--- config.mk ---
export PLATFORM = ihp-sg13g2
export DESIGN_NAME = bank_write_ctrl
export DESIGN_NICKNAME = d
export VERILOG_FILES = /design/src/rtl/bank_write_ctrl.sv
export SDC_FILE = /design/constraint.sdc
export NUM_CORES = 1
export LEC_CHECK = 0
export ABC_AREA = 0
export BUFFER_PORTS_ARGS = -buffer_cell sg13g2_buf_1
export CAP_MARGIN = 25
export CORE_UTILIZATION = 50
export DETAILED_ROUTE_END_ITERATION = 16
export HOLD_SLACK_MARGIN = 0.02
export PLACE_DENSITY_LB_ADDON = 0.1
export SYNTH_ARGS = -nofsm -noshare
export SYNTH_HDL_FRONTEND = slang
export SYNTH_SLANG_ARGS = --single-unit
--- constraint.sdc ---
create_clock -name clk -period 4.6 [get_ports clk]
set_input_delay 0.69 -clock clk [delete_from_list [all_inputs] [get_ports clk]]
set_output_delay 0.69 -clock clk [all_outputs]
set_load 0.1 [all_outputs]
--- src/rtl/bank_write_ctrl.sv ---
// bank_write_ctrl: scatters a raster pixel stream into four 2x2-parity banks with registered writes.
module bank_write_ctrl #(
   parameter int RAM_AW = 17,
   parameter int QN = 8,
   parameter int IMG_W = 640,
   parameter int IMG_H = 512
) (
   input  logic              clk,
   input  logic              rst,
   input  logic [QN-1:0]     s_data,
   input  logic              s_valid,
   input  logic              s_sof,
   input  logic              s_eol,
   output logic              s_ready,
   input  logic              rsta_busy,
   output logic              ena1,
   output logic              ena2,
   output logic              ena3,
   output logic              ena4,
   output logic              wea1,
   output logic              wea2,
   output logic              wea3,
   output logic              wea4,
   output logic [RAM_AW-1:0] AA1,
   output logic [RAM_AW-1:0] AA2,
   output logic [RAM_AW-1:0] AA3,
   output logic [RAM_AW-1:0] AA4,
   output logic [QN-1:0]     DA1,
   output logic [QN-1:0]     DA2,
   output logic [QN-1:0]     DA3,
   output logic [QN-1:0]     DA4,
   output logic              frame_done,
   output logic              err
);
   localparam int CW = $clog2(IMG_W);
   localparam int RW = $clog2(IMG_H);
   localparam logic [RAM_AW-1:0] HALF_W = RAM_AW'(IMG_W / 2);
   typedef enum logic [1:0] {IDLE, RUN, DONE} state_t;
   state_t state;
   logic live;
   logic [CW-1:0] col, wcol;
   logic [RW-1:0] row, wrow;
   logic [RAM_AW-1:0] row_base, wbase, waddr;
   logic [3:0] en;
   logic [RAM_AW-1:0] aa [4];
   logic [QN-1:0] da [4];
   logic [1:0] wbank;
   logic acc, restart, wr, eol_col, last;
   assign s_ready = live & ~rsta_busy & (state != DONE);
   assign acc = s_valid & s_ready;
   assign restart = acc & s_sof;
   assign wr = restart | (acc & (state == RUN));
   // a sof beat is always written as pixel (0,0), wherever the counters were
   assign wcol = restart ? '0 : col;
   assign wrow = restart ? '0 : row;
   assign wbase = restart ? '0 : row_base;
   assign waddr = wbase + RAM_AW'(wcol[CW-1:1]);
   assign wbank = {wrow[0], wcol[0]};
   assign eol_col = wcol == CW'(IMG_W - 1);
   assign last = eol_col && (wrow == RW'(IMG_H - 1));
   always_ff @(posedge clk) begin
      if (rst) begin
         state <= IDLE;
         live <= 1'b0;
         col <= '0;
         row <= '0;
         row_base <= '0;
         en <= '0;
         frame_done <= 1'b0;
         err <= 1'b0;
         for (int i = 0; i < 4; i++) begin
            aa[i] <= '0;
            da[i] <= '0;
         end
      end else begin
         live <= 1'b1;
         en <= wr ? 4'(1 << wbank) : 4'b0;
         frame_done <= wr && last;
         if (wr) begin
            aa[wbank] <= waddr;
            da[wbank] <= s_data;
         end
         if ((restart && state == RUN) || (wr && s_eol != eol_col))
            err <= 1'b1;
         if (state == DONE)
            state <= IDLE;
         else if (wr)
            state <= last ? DONE : RUN;
         // row_base advances by one bank row after every odd image row
         if (wr) begin
            col <= eol_col ? '0 : wcol + 1'b1;
            row <= last ? '0 : eol_col ? wrow + 1'b1 : wrow;
            row_base <= last ? '0 : (eol_col && wrow[0]) ? wbase + HALF_W : wbase;
         end
      end
   end
   assign {ena4, ena3, ena2, ena1} = en;
   assign {wea4, wea3, wea2, wea1} = en;
   assign AA1 = aa[0];
   assign AA2 = aa[1];
   assign AA3 = aa[2];
   assign AA4 = aa[3];
   assign DA1 = da[0];
   assign DA2 = da[1];
   assign DA3 = da[2];
   assign DA4 = da[3];
endmodule

--- ihp-sg13g2_excerpts/config.mk ---
# Some lines of ihp-sg13g2/config.mk
# A value set with ?= is a default, which the design's own settings replace.
export DONT_USE_CELLS += \
sg13g2_lgcp_1 \
sg13g2_sighold \
sg13g2_slgcp_1 \
sg13g2_dfrbp_2
export MIN_ROUTING_LAYER    ?= Metal2
export MAX_ROUTING_LAYER    ?= Metal5
--- ihp-sg13g2_excerpts/tech.lef ---
# Some lines of ihp-sg13g2/lef/sg13g2_tech.lef
LAYER Metal1
  TYPE ROUTING ;
  DIRECTION HORIZONTAL ;
  PITCH 0.42 ;
  WIDTH 0.16 ;
END Metal1
LAYER Metal2
  TYPE ROUTING ;
  DIRECTION VERTICAL ;
  PITCH 0.48 ;
  WIDTH 0.20 ;
END Metal2
LAYER Metal3
  TYPE ROUTING ;
  DIRECTION HORIZONTAL ;
  PITCH 0.42 ;
  WIDTH 0.20 ;
END Metal3
LAYER Metal4
  TYPE ROUTING ;
  DIRECTION VERTICAL ;
  PITCH 0.48 ;
  WIDTH 0.20 ;
END Metal4
LAYER Metal5
  TYPE ROUTING ;
  DIRECTION HORIZONTAL ;
  PITCH 0.42 ;
  WIDTH 0.20 ;
END Metal5
# Some lines of ihp-sg13g2/lef/sg13g2_stdcell.lef
SITE CoreSite
  CLASS CORE ;
  SIZE 0.48 BY 3.78 ;
END CoreSite
--- ihp-sg13g2_excerpts/setRC.tcl ---
# Some lines of ihp-sg13g2/setRC.tcl
# Resistance in kohm and capacitance in pF, per um of wire. Final timing uses extracted values instead.
set_layer_rc -layer Metal2 -resistance 2.53519E-03 -capacitance 1.69121E-04
set_layer_rc -layer Metal3 -resistance 1.54329E-03 -capacitance 1.82832E-04
set_layer_rc -layer Metal4 -resistance 6.31424E-04 -capacitance 1.66454E-04
set_layer_rc -layer Metal5 -resistance 6.84051E-04 -capacitance 8.57431E-05
set_wire_rc -signal -resistance 2.07259E-03 -capacitance 1.73072E-04
set_wire_rc -clock -resistance 2.48603E-03 -capacitance 1.44812E-04
--- ihp-sg13g2_excerpts/cells.lib ---
/* Excerpt of the cell library that the flow read, with its values unchanged. It holds, for a
   selection of cell families, the type with the most instances after synthesis of run 1. It also
   covers part of the worst setup path after layout of run 1. Some of that path's arcs have their
   delay table, with only the index points near the path's slews and loads. Other cells, attributes
   and tables are omitted. */
/* ihp-sg13g2/lib/sg13g2_stdcell_typ_1p20V_25C.lib */
library (sg13g2_stdcell_typ_1p20V_25C) {
  delay_model : table_lookup;
  capacitive_load_unit (1,pf);
  leakage_power_unit : "1pW";
  time_unit : "1ns";
  voltage_unit : "1V";
  nom_temperature : 25;
  nom_voltage : 1.2;
  operating_conditions (sg13g2_stdcell_typ_1p20V_25C) {
    process : 1;
    temperature : 25;
    voltage : 1.2;
  }
  lu_table_template (TIMING_DELAY_7x7ds1) {
    variable_1 : input_net_transition;
    variable_2 : total_output_net_capacitance;
  }
  cell (sg13g2_buf_1) {
    area : 7.2576;
    cell_leakage_power : 110.317;
    pin (X) {
      direction : "output";
      function : "A";
      timing () {
        related_pin : "A";
        timing_sense : positive_unate;
        timing_type : combinational;
        cell_rise (TIMING_DELAY_7x7ds1) {
          index_1 ("0.0966, 0.174, 0.3294, 0.6408");
          index_2 ("0.0234, 0.039, 0.0648");
          values ( \
            "0.149228, 0.192875, 0.26469", \
            "0.170779, 0.214343, 0.286279", \
            "0.202704, 0.246186, 0.317797", \
            "0.249008, 0.292117, 0.363637" \
          );
        }
        cell_fall (TIMING_DELAY_7x7ds1) {
          index_1 ("0.0186, 0.0966, 0.174");
          index_2 ("0.001, 0.0234, 0.039");
          values ( \
            "0.0526983, 0.107891, 0.142774", \
            "0.0854813, 0.142136, 0.177085", \
            "0.105421, 0.163464, 0.198522" \
          );
        }
      }
    }
    pin (A) {
      direction : "input";
      capacitance : 0.00226339;
    }
  }
  cell (sg13g2_dfrbpq_1) {
    area : 48.9888;
    cell_leakage_power : 510.516;
    pin (Q) {
      direction : "output";
      function : "IQ";
    }
    pin (CLK) {
      direction : "input";
      capacitance : 0.00276968;
    }
    pin (D) {
      direction : "input";
      capacitance : 0.00141962;
    }
    pin (RESET_B) {
      direction : "input";
      capacitance : 0.00508666;
    }
    ff (IQ,IQN) {
      clear : "RESET_B'";
      clocked_on : "CLK";
      next_state : "D";
    }
  }
  cell (sg13g2_nand3_1) {
    area : 9.072;
    cell_leakage_power : 87.1848;
    pin (Y) {
      direction : "output";
      function : "!(A*B*C)";
    }
    pin (A) {
      direction : "input";
      capacitance : 0.00287977;
    }
    pin (B) {
      direction : "input";
      capacitance : 0.00300949;
    }
    pin (C) {
      direction : "input";
      capacitance : 0.00297917;
    }
  }
  cell (sg13g2_nand3b_1) {
    area : 12.7008;
    pin (Y) {
      direction : "output";
      function : "!(!A_N*B*C)";
      timing () {
        related_pin : "A_N";
        timing_sense : positive_unate;
        timing_type : combinational;
        cell_fall (TIMING_DELAY_7x7ds1) {
          index_1 ("0.0186, 0.0966, 0.174");
          index_2 ("0.001, 0.0234");
          values ( \
            "0.0761481, 0.214057", \
            "0.107709, 0.245637", \
            "0.127132, 0.265134" \
          );
        }
      }
    }
    pin (A_N) {
      direction : "input";
      capacitance : 0.00222256;
    }
    pin (B) {
      direction : "input";
      capacitance : 0.00297309;
    }
    pin (C) {
      direction : "input";
      capacitance : 0.00298984;
    }
  }
  cell (sg13g2_nor3_1) {
    area : 9.072;
    pin (Y) {
      direction : "output";
      function : "!(A+B+C)";
      timing () {
        related_pin : "C";
        timing_sense : negative_unate;
        timing_type : combinational;
        cell_rise (TIMING_DELAY_7x7ds1) {
          index_1 ("0.0966, 0.174");
          index_2 ("0.0234, 0.039");
          values ( \
            "0.28532, 0.42247", \
            "0.315647, 0.452484" \
          );
        }
      }
    }
    pin (A) {
      direction : "input";
      capacitance : 0.00301098;
    }
    pin (B) {
      direction : "input";
      capacitance : 0.00302226;
    }
    pin (C) {
      direction : "input";
      capacitance : 0.00289876;
    }
  }
  cell (sg13g2_o21ai_1) {
    area : 9.072;
    cell_leakage_power : 126.64;
    pin (Y) {
      direction : "output";
      function : "!((A1+A2)*B1)";
      timing () {
        related_pin : "A1";
        timing_sense : negative_unate;
        timing_type : combinational;
        cell_fall (TIMING_DELAY_7x7ds1) {
          index_1 ("0.174, 0.3294, 0.6408");
          index_2 ("0.001, 0.0234");
          values ( \
            "0.089886, 0.206298", \
            "0.11147, 0.254549", \
            "0.137592, 0.328458" \
          );
        }
      }
    }
    pin (A1) {
      direction : "input";
      capacitance : 0.00337155;
    }
    pin (A2) {
      direction : "input";
      capacitance : 0.0033406;
    }
    pin (B1) {
      direction : "input";
      capacitance : 0.00320963;
    }
  }
  cell (sg13g2_or4_1) {
    area : 14.5152;
    pin (X) {
      direction : "output";
      function : "(A+B+C+D)";
      timing () {
        related_pin : "B";
        timing_sense : positive_unate;
        timing_type : combinational;
        cell_fall (TIMING_DELAY_7x7ds1) {
          index_1 ("0.0186, 0.0966");
          index_2 ("0.0234, 0.039");
          values ( \
            "0.268258, 0.309495", \
            "0.294941, 0.336359" \
          );
        }
      }
    }
    pin (A) {
      direction : "input";
      capacitance : 0.00258785;
    }
    pin (B) {
      direction : "input";
      capacitance : 0.00249715;
    }
    pin (C) {
      direction : "input";
      capacitance : 0.00246439;
    }
    pin (D) {
      direction : "input";
      capacitance : 0.00238229;
    }
  }
  cell (sg13g2_xnor2_1) {
    area : 14.5152;
    pin (Y) {
      direction : "output";
      function : "!(A^B)";
      timing () {
        related_pin : "B";
        timing_sense : non_unate;
        timing_type : combinational;
        cell_rise (TIMING_DELAY_7x7ds1) {
          index_1 ("0.0966, 0.174");
          index_2 ("0.001, 0.0234, 0.039, 0.0648");
          values ( \
            "0.0754391, 0.216223, 0.306536, 0.455278", \
            "0.0931871, 0.250497, 0.341779, 0.490536" \
          );
        }
      }
    }
    pin (A) {
      direction : "input";
      capacitance : 0.00562179;
    }
    pin (B) {
      direction : "input";
      capacitance : 0.00508831;
    }
  }
}
### The excerpt's cells in the synthesized netlist of run 1

Instances and area:

| cell type | number | area of all instances (µm²) |
|---|---|---|
| dfrbpq_1 | 145 | 7103.4 |
| nand3_1 | 111 | 1007.0 |
| o21ai_1 | 90 | 816.5 |
| buf_1 | 69 | 500.8 |
| xnor2_1 | 24 | 348.4 |
| nor3_1 | 21 | 190.5 |
| or4_1 | 6 | 87.1 |
| nand3b_1 | 2 | 25.4 |
| types not in the excerpt (24) | 395 | 3588.5 |
| all cells | 863 | 13667.5 |

### Worst setup path after layout of run 1, arc by arc

Extracted parasitics: loads include the wires, and delays are computed at the effective capacitance, not at the whole load.

| start of the path | value |
|---|---|
| kind | input port to flip-flop |
| arrival at the input port | 0.6900 ns |

Arcs:

| cell type | pins | transitions | wire delay to the input (ns) | input transition (ns) | load (pF) | cell delay (ns) | arrival at the output (ns) |
|---|---|---|---|---|---|---|---|
| buf_1 | A to X | fall to fall | 0.0000 | 0.0001 | 0.0061 | 0.0574 | 0.7474 |
| nand3b_1 | A_N to Y | fall to fall | 0.0000 | 0.0276 | 0.0113 | 0.1431 | 0.8905 |
| buf_1 | A to X | fall to fall | 0.0002 | 0.1158 | 0.0298 | 0.1616 | 1.0523 |
| nor3_1 | C to Y | fall to rise | 0.0001 | 0.0986 | 0.0243 | 0.2943 | 1.3466 |
| buf_1 | A to X | rise to rise | 0.0002 | 0.3287 | 0.0353 | 0.2353 | 1.5822 |
| nor4_1 | A to Y | rise to fall | 0.0008 | 0.1507 | 0.0119 | 0.1176 | 1.7006 |
| or4_1 | B to X | fall to fall | 0.0001 | 0.0817 | 0.0372 | 0.3263 | 2.0270 |
| buf_1 | A to X | fall to fall | 0.0004 | 0.1446 | 0.0236 | 0.1558 | 2.1832 |
| buf_1 | A to X | fall to fall | 0.0001 | 0.0804 | 0.0329 | 0.1561 | 2.3393 |
| xnor2_1 | B to Y | fall to rise | 0.0001 | 0.1076 | 0.0311 | 0.2654 | 2.6048 |
| o21ai_1 | A1 to Y | rise to fall | 0.0006 | 0.2813 | 0.0036 | 0.1206 | 2.7260 |

| at the end point | value |
|---|---|
| data arrival time | 2.7260 ns |
| data required time | 4.8387 ns |
| path slack | 2.1127 ns |

==> metrics, run 1 <==
Final WS setup 2.11 ns; Ant. Diodes 0; residual DRC count 0; Final #Nets 1191; htree depth 5; share of post-route cells with drive strength above 1 0.0462; overall power after layout 3.27 mW; hold path depth 2; vias in the first global route 7027; unrepaired setup endpoints after global routing false; vias 6914; minimum clock period 2.49 ns; Tightest Pin Transition 0.522 ns; Seq/Total Area, Yosys 0.520; placed cells 1126; Area contributors post-synth dfrbpq_1 (52%), nand3_1 (7.4%), o21ai_1 (6.0%); number of DRC markers in iteration 0 388; share of the clock period used by the worst path 0.541; Crit. Startpoint rsta_busy; antenna violations before repair 0; pwr dens 191 nW/µm²; post-route cell area 17100 µm²; worst min-delay path category reg2reg; first-pass GRT wire length 47600 µm; Peak VDD IR 2620 µV; Num CTS Buffers 49; Primary FF master, synth dfrbpq_1; Final Hold Viols 0; CTS Sinks 145; LEAKAGE 685 nW; Synth Warn # 1; GRT Total Usage 0.102; critical path startpoint category input port; number of top-level pins 125; die width 200 µm; Req. time, crit path 4.84 ns; worst-case clock skew 0.00867 ns; Final Util 0.639; TritonCTS clock tree done; clk buf depth 3; top-count cell post-synth dfrbpq_1; FMAX 402 MHz; hold_sp aa[3][5]; CTS Hold Bufs 0; Routed Wire Length 30500 µm; type of the worst setup path in2reg; Starting Density 0.511; DR WL/cell 25.6 µm; placed wire-length estimate 23500 µm; crit path DAT 2.73 ns; Die Y 200 µm; outcome finished, violations left; grt ovf 0; max-cap viol count 0; Sequential cell area 7100 µm²; count of final max-slew check failures 0; top-area cell type share of the netlist area 0.520; Gate Count Post-Synth 863; final setup fails 0; DIE AREA 40100 µm²; number of vias per cell 5.81; max-fanout violation count 1; failing checks fanout limit; PortBufs 124; Worst-Skew Late Latency 0.37 ns; antenna-violating nets left 0; synth unique cells 32; # Taps 0; CP Capture Type register; first drt pass iteration count 5; Mapped Area 13700 µm²; Core Region 26800 µm²; CP max FO 8; relative slew slack 0.792; Post-Layout Cell Count 1190; Fillers 1413; Setup Total Neg Slack 0 ns; Core Rows 43; largest area contributor in the netlist dfrbpq_1; multi-input logic area 5730 µm²; CTS root buffer buf_8; postcts setup bufs 0; flops & latches, synth 145; Reg2Reg Depth 10; Min Hold Slack 0.280 ns; Layout area overhead 25.0%; syn_area_per_cell 15.8 µm²; CTS resizes 0; FF-to-FF Start state[1]; largest net degree at the start of global routing 17; Placed Area 15500 µm²; routability cong. 0.446; worst slack at placement 1.78 ns; commonest cells in the netlist dfrbpq_1 (145), nand3_1 (111), nand2_1 (109); Clock transition at path regs 0.03 ns
[cell families after synthesis]
family          count (synthesis)  share of synthesized area
simple gates                  407                      0.266
flops                         145                      0.520
other cells                     1                   0.000531
xor+xnor                       34                     0.0361
compound gates                162                      0.112
mux                             4                    0.00558
buf+inv                       110                     0.0607
[layout by cell type, fill, tap and decap left out, types with 17 or more instances in the layout]
cell type	Yosys	final
buf_1	69	205
dfrbpq_1	145	145
tiehi	1	145
nand3_1	111	111
nand2_1	109	109
o21ai_1	90	90
a21oi_1	54	54
nor2_1	54	54
inv_1	24	39
nand4_1	36	36
buf_8	3	33
xnor2_1	24	24
nor3_1	21	21
and2_1	19	19
nor4_1	17	17
[layer usage]
| metal | global-route usage | routed length, µm |
|---|---|---|
| Metal2 | 0.249 | 15500 |
| Metal3 | 0.169 | 14100 |
| Metal4 | 0 | 868 |
| Metal5 | 0 | 0 |
[worst paths after layout]
| path | endpoint | slack [ns] |
|---|---|---|
| hold / removal | aa[3][5] | 0.28 |
| hold reg to reg | aa[3][5] | 0.28 |
| setup reg to reg | aa[3][9] | 2.21 |
| setup / recovery | aa[3][9] | 2.11 |
[area by class of cell]
class	instances	share of cell area
multi-input cells	607	0.335
clock buffers	49	0.0880
inverters	24	0.00764
clock inverters	15	0.00478
flip-flops and latches	145	0.416
tie cells	145	0.0616
repair buffers	205	0.0871
[power breakdown]
part	total (mW)	switching, mW	internal, mW
Clock	1.50	0.459	1.04
Sequential	1.71	0.000730	1.71
Combinational	0.0573	0.0481	0.00910
[worst max-delay path, stage by stage]
cell and delay [ns]:
buf_1 0.06, nand3b_1 0.14, buf_1 0.16, nor3_1 0.29, buf_1 0.24, nor4_1 0.12
or4_1 0.33, buf_1 0.16, buf_1 0.16, xnor2_1 0.27, o21ai_1 0.12
[sequential cells by signal, summed over array words and instances, names as in the netlist]
register / flops
err: 1
row_base: 17
state: 2
row: 9
live: 1
da: 32
en: 4
col: 10
frame_done: 1
aa: 68
No activity file was read; power rests on OpenSTA's default activity.
==> inputs of run 2 (changes only) <==
Clock period 4.6 ns to 2.06 ns, I/O delays scaled along.
==> metrics, run 2 (synthesis results as in run 1) <==
outcome finished, violations left; failing checks fanout limit; share of the clock period used by the worst path 0.917; share of post-route cells with drive strength above 1 0.0571 (+0.0109); Routed Wire Length 30900 µm (+1.2%); crit path DAT 2.13 ns (-0.60 ns); number of DRC markers in iteration 0 468 (+21%); unrepaired setup endpoints after global routing false; first-pass GRT wire length 47100 µm (-1.1%); minimum clock period 1.89 ns; Hold Crit Endpoint da[2][4]; hold_sp s_data[4]; Metal2 wire length 16000 µm (+3.1%); FMAX 529 MHz; TritonCTS clock tree done; Peak VDD IR 9710 µV (+270%); Die Y 200 µm (unchanged); Fillers 1394 (-1.3%); FF-to-FF Start col[3]; Metal3 wire len 14100 µm (-0.45%); htree depth 5 (unchanged); CP Capture Type register; pwr dens 419 nW/µm² (+120%); LEAKAGE 671 nW (-2.1%); Largest regs aa: 68 flops, da: 32 flops, row_base: 17 flops; Core Rows 43 (unchanged); antenna violations before repair 0 (unchanged); CTS Hold Bufs 0 (unchanged); hold path depth 3 (+1); overall power after layout 7.30 mW (+120%); commonest cells after routing, fill and taps aside buf_1 (226), dfrbpq_1 (145), tiehi (145), nand3_1 (111), nand2_1 (109); Final #Nets 1226 (+2.9%); Crit. Startpoint col[3]; vias in the first global route 7032 (+0.071%); Layout area overhead 27.4%; max-fanout violation count 1 (unchanged); CTS root buffer buf_8; grt ovf 0 (unchanged); critical path startpoint category register; Starting Density 0.511 (unchanged); worst min-delay path category in2reg; number of vias per cell 5.69 (-2.1%); type of the worst setup path reg2reg; GRT Total Usage 0.102 (-0.000856); relative slew slack 0.821 (+0.0289); Ant. Diodes 0 (unchanged); postcts setup bufs 0 (unchanged); residual DRC count 0 (unchanged); Final Hold Viols 0 (unchanged); first drt pass iteration count 4 (-1); Num CTS Buffers 49 (unchanged); die width 200 µm (unchanged); vias 6971 (+0.82%); Max Used Layer Metal4; Core Region 26800 µm² (unchanged); worst-case clock skew 0.0214 ns (+0.0128 ns); Metal4 wire length 822 µm (-5.3%); Req. time, crit path 2.30 ns (-2.54 ns); max reg flops 68 (unchanged); post-route cell area 17400 µm² (+1.9%); Clock transition at path regs 0.02 ns (about the same); CTS Sinks 145 (unchanged); Worst-Skew Late Latency 0.38 ns (about the same); CP max FO 7 (-1); Reg-to-Reg End aa[1][16]; Tightest Pin Transition 0.449 ns (-0.0723 ns); DIE AREA 40100 µm² (unchanged); # Taps 0 (unchanged); clk buf depth 3 (unchanged); R2R setup slack 0.17 ns (-2.04 ns); Setup Total Neg Slack 0 ns (unchanged); max-cap viol count 0 (unchanged); DR WL/cell 25.2 µm (-1.7%); routability cong. 0.456 (+2.1%); Placed Area 15800 µm² (+2.1%); antenna-violating nets left 0 (unchanged); PortBufs 124 (unchanged); Reg2Reg Depth 9 (-1); largest reg by FF count aa; final setup fails 0 (unchanged); number of top-level pins 125 (unchanged); placed wire-length estimate 24200 µm (+3.3%); largest net degree at the start of global routing 17 (unchanged); commonest non-fill, non-tap cell in the layout buf_1; count of final max-slew check failures 0 (unchanged)
==> run 2: cell types whose count changed in the layout (fill, tap and decap cells not counted) <==
cell    previous run  this run
nor4_2             3         4
buf_8             33        35
buf_1            205       226
buf_2              0        10
nor4_1            17        16
buf_4              0         2
==> run 2: routing by layer <==
metal,GRT usage,vias to the layer above
Metal1,-,3689
Metal2,0.251,3139
Metal3,0.164,143
Metal4,0,0
Metal5,0,-
==> run 2: through the flow <==
stage / setup WS (ns) / cells / hold slack [ns] / utilization
2_1_floorplan: 0.373 / 1007 / 0.264 / -
3_3_place_gp: 0.182 / 1161 / 0.272 / 0.591
3_5_place_dp: 0.149 / 1161 / 0.279 / 0.591
4_1_cts: 0.203 / 1225 / 0.142 / 0.650
5_1_grt: 0.0186 / 1225 / 0.132 / 0.651
6_report: 0.171 / 1225 / 0.150 / 0.651
==> run 2: repair_timing <==
action / in CTS / in global routing
hold endpoints to repair: 0 / 0
resized for setup: 0 / 1
setup endpoints to repair: 0 / 6
==> run 2: worst max path at each step <==
stage                     slack, ns  cells after the start           to
after CTS                      0.20                      9    aa[1][16]
after global placement         0.18                     10    aa[2][13]
after detailed placement       0.15                     10  row_base[7]
after global routing           0.02                      7       row[5]
after floorplan                0.37                     10    aa[0][11]
final                          0.17                      9    aa[1][16]
==> run 2: layout make-up <==
| type | instances | area (µm²) | area share |
|---|---|---|---|
| Inverter | 24 | 131 | 0.00750 |
| Tie cell | 145 | 1050 | 0.0604 |
| Clock buffer | 49 | 1500 | 0.0864 |
| Clock inverter | 15 | 81.6 | 0.00469 |
| Timing Repair Buffer | 240 | 1810 | 0.104 |
| Sequential cell | 145 | 7100 | 0.408 |
| Multi-Input combinational cell | 607 | 5740 | 0.329 |
==> run 2: critical path: stages, from the launching register on <==
cell	delay, ns
dfrbpq_1	0.27
nand2_1	0.09
a221oi_1	0.22
nor4_2	0.11
nor4_1	0.27
or4_1	0.25
buf_2	0.15
buf_1	0.11
a21oi_1	0.07
or4_1	0.21
==> run 2: report_power, final <==
group | internal, mW | switching (mW)
sequential | 3.82 | 0.00182
combinational | 0.0238 | 0.109
clock | 2.32 | 1.02
total | 6.17 | 1.13
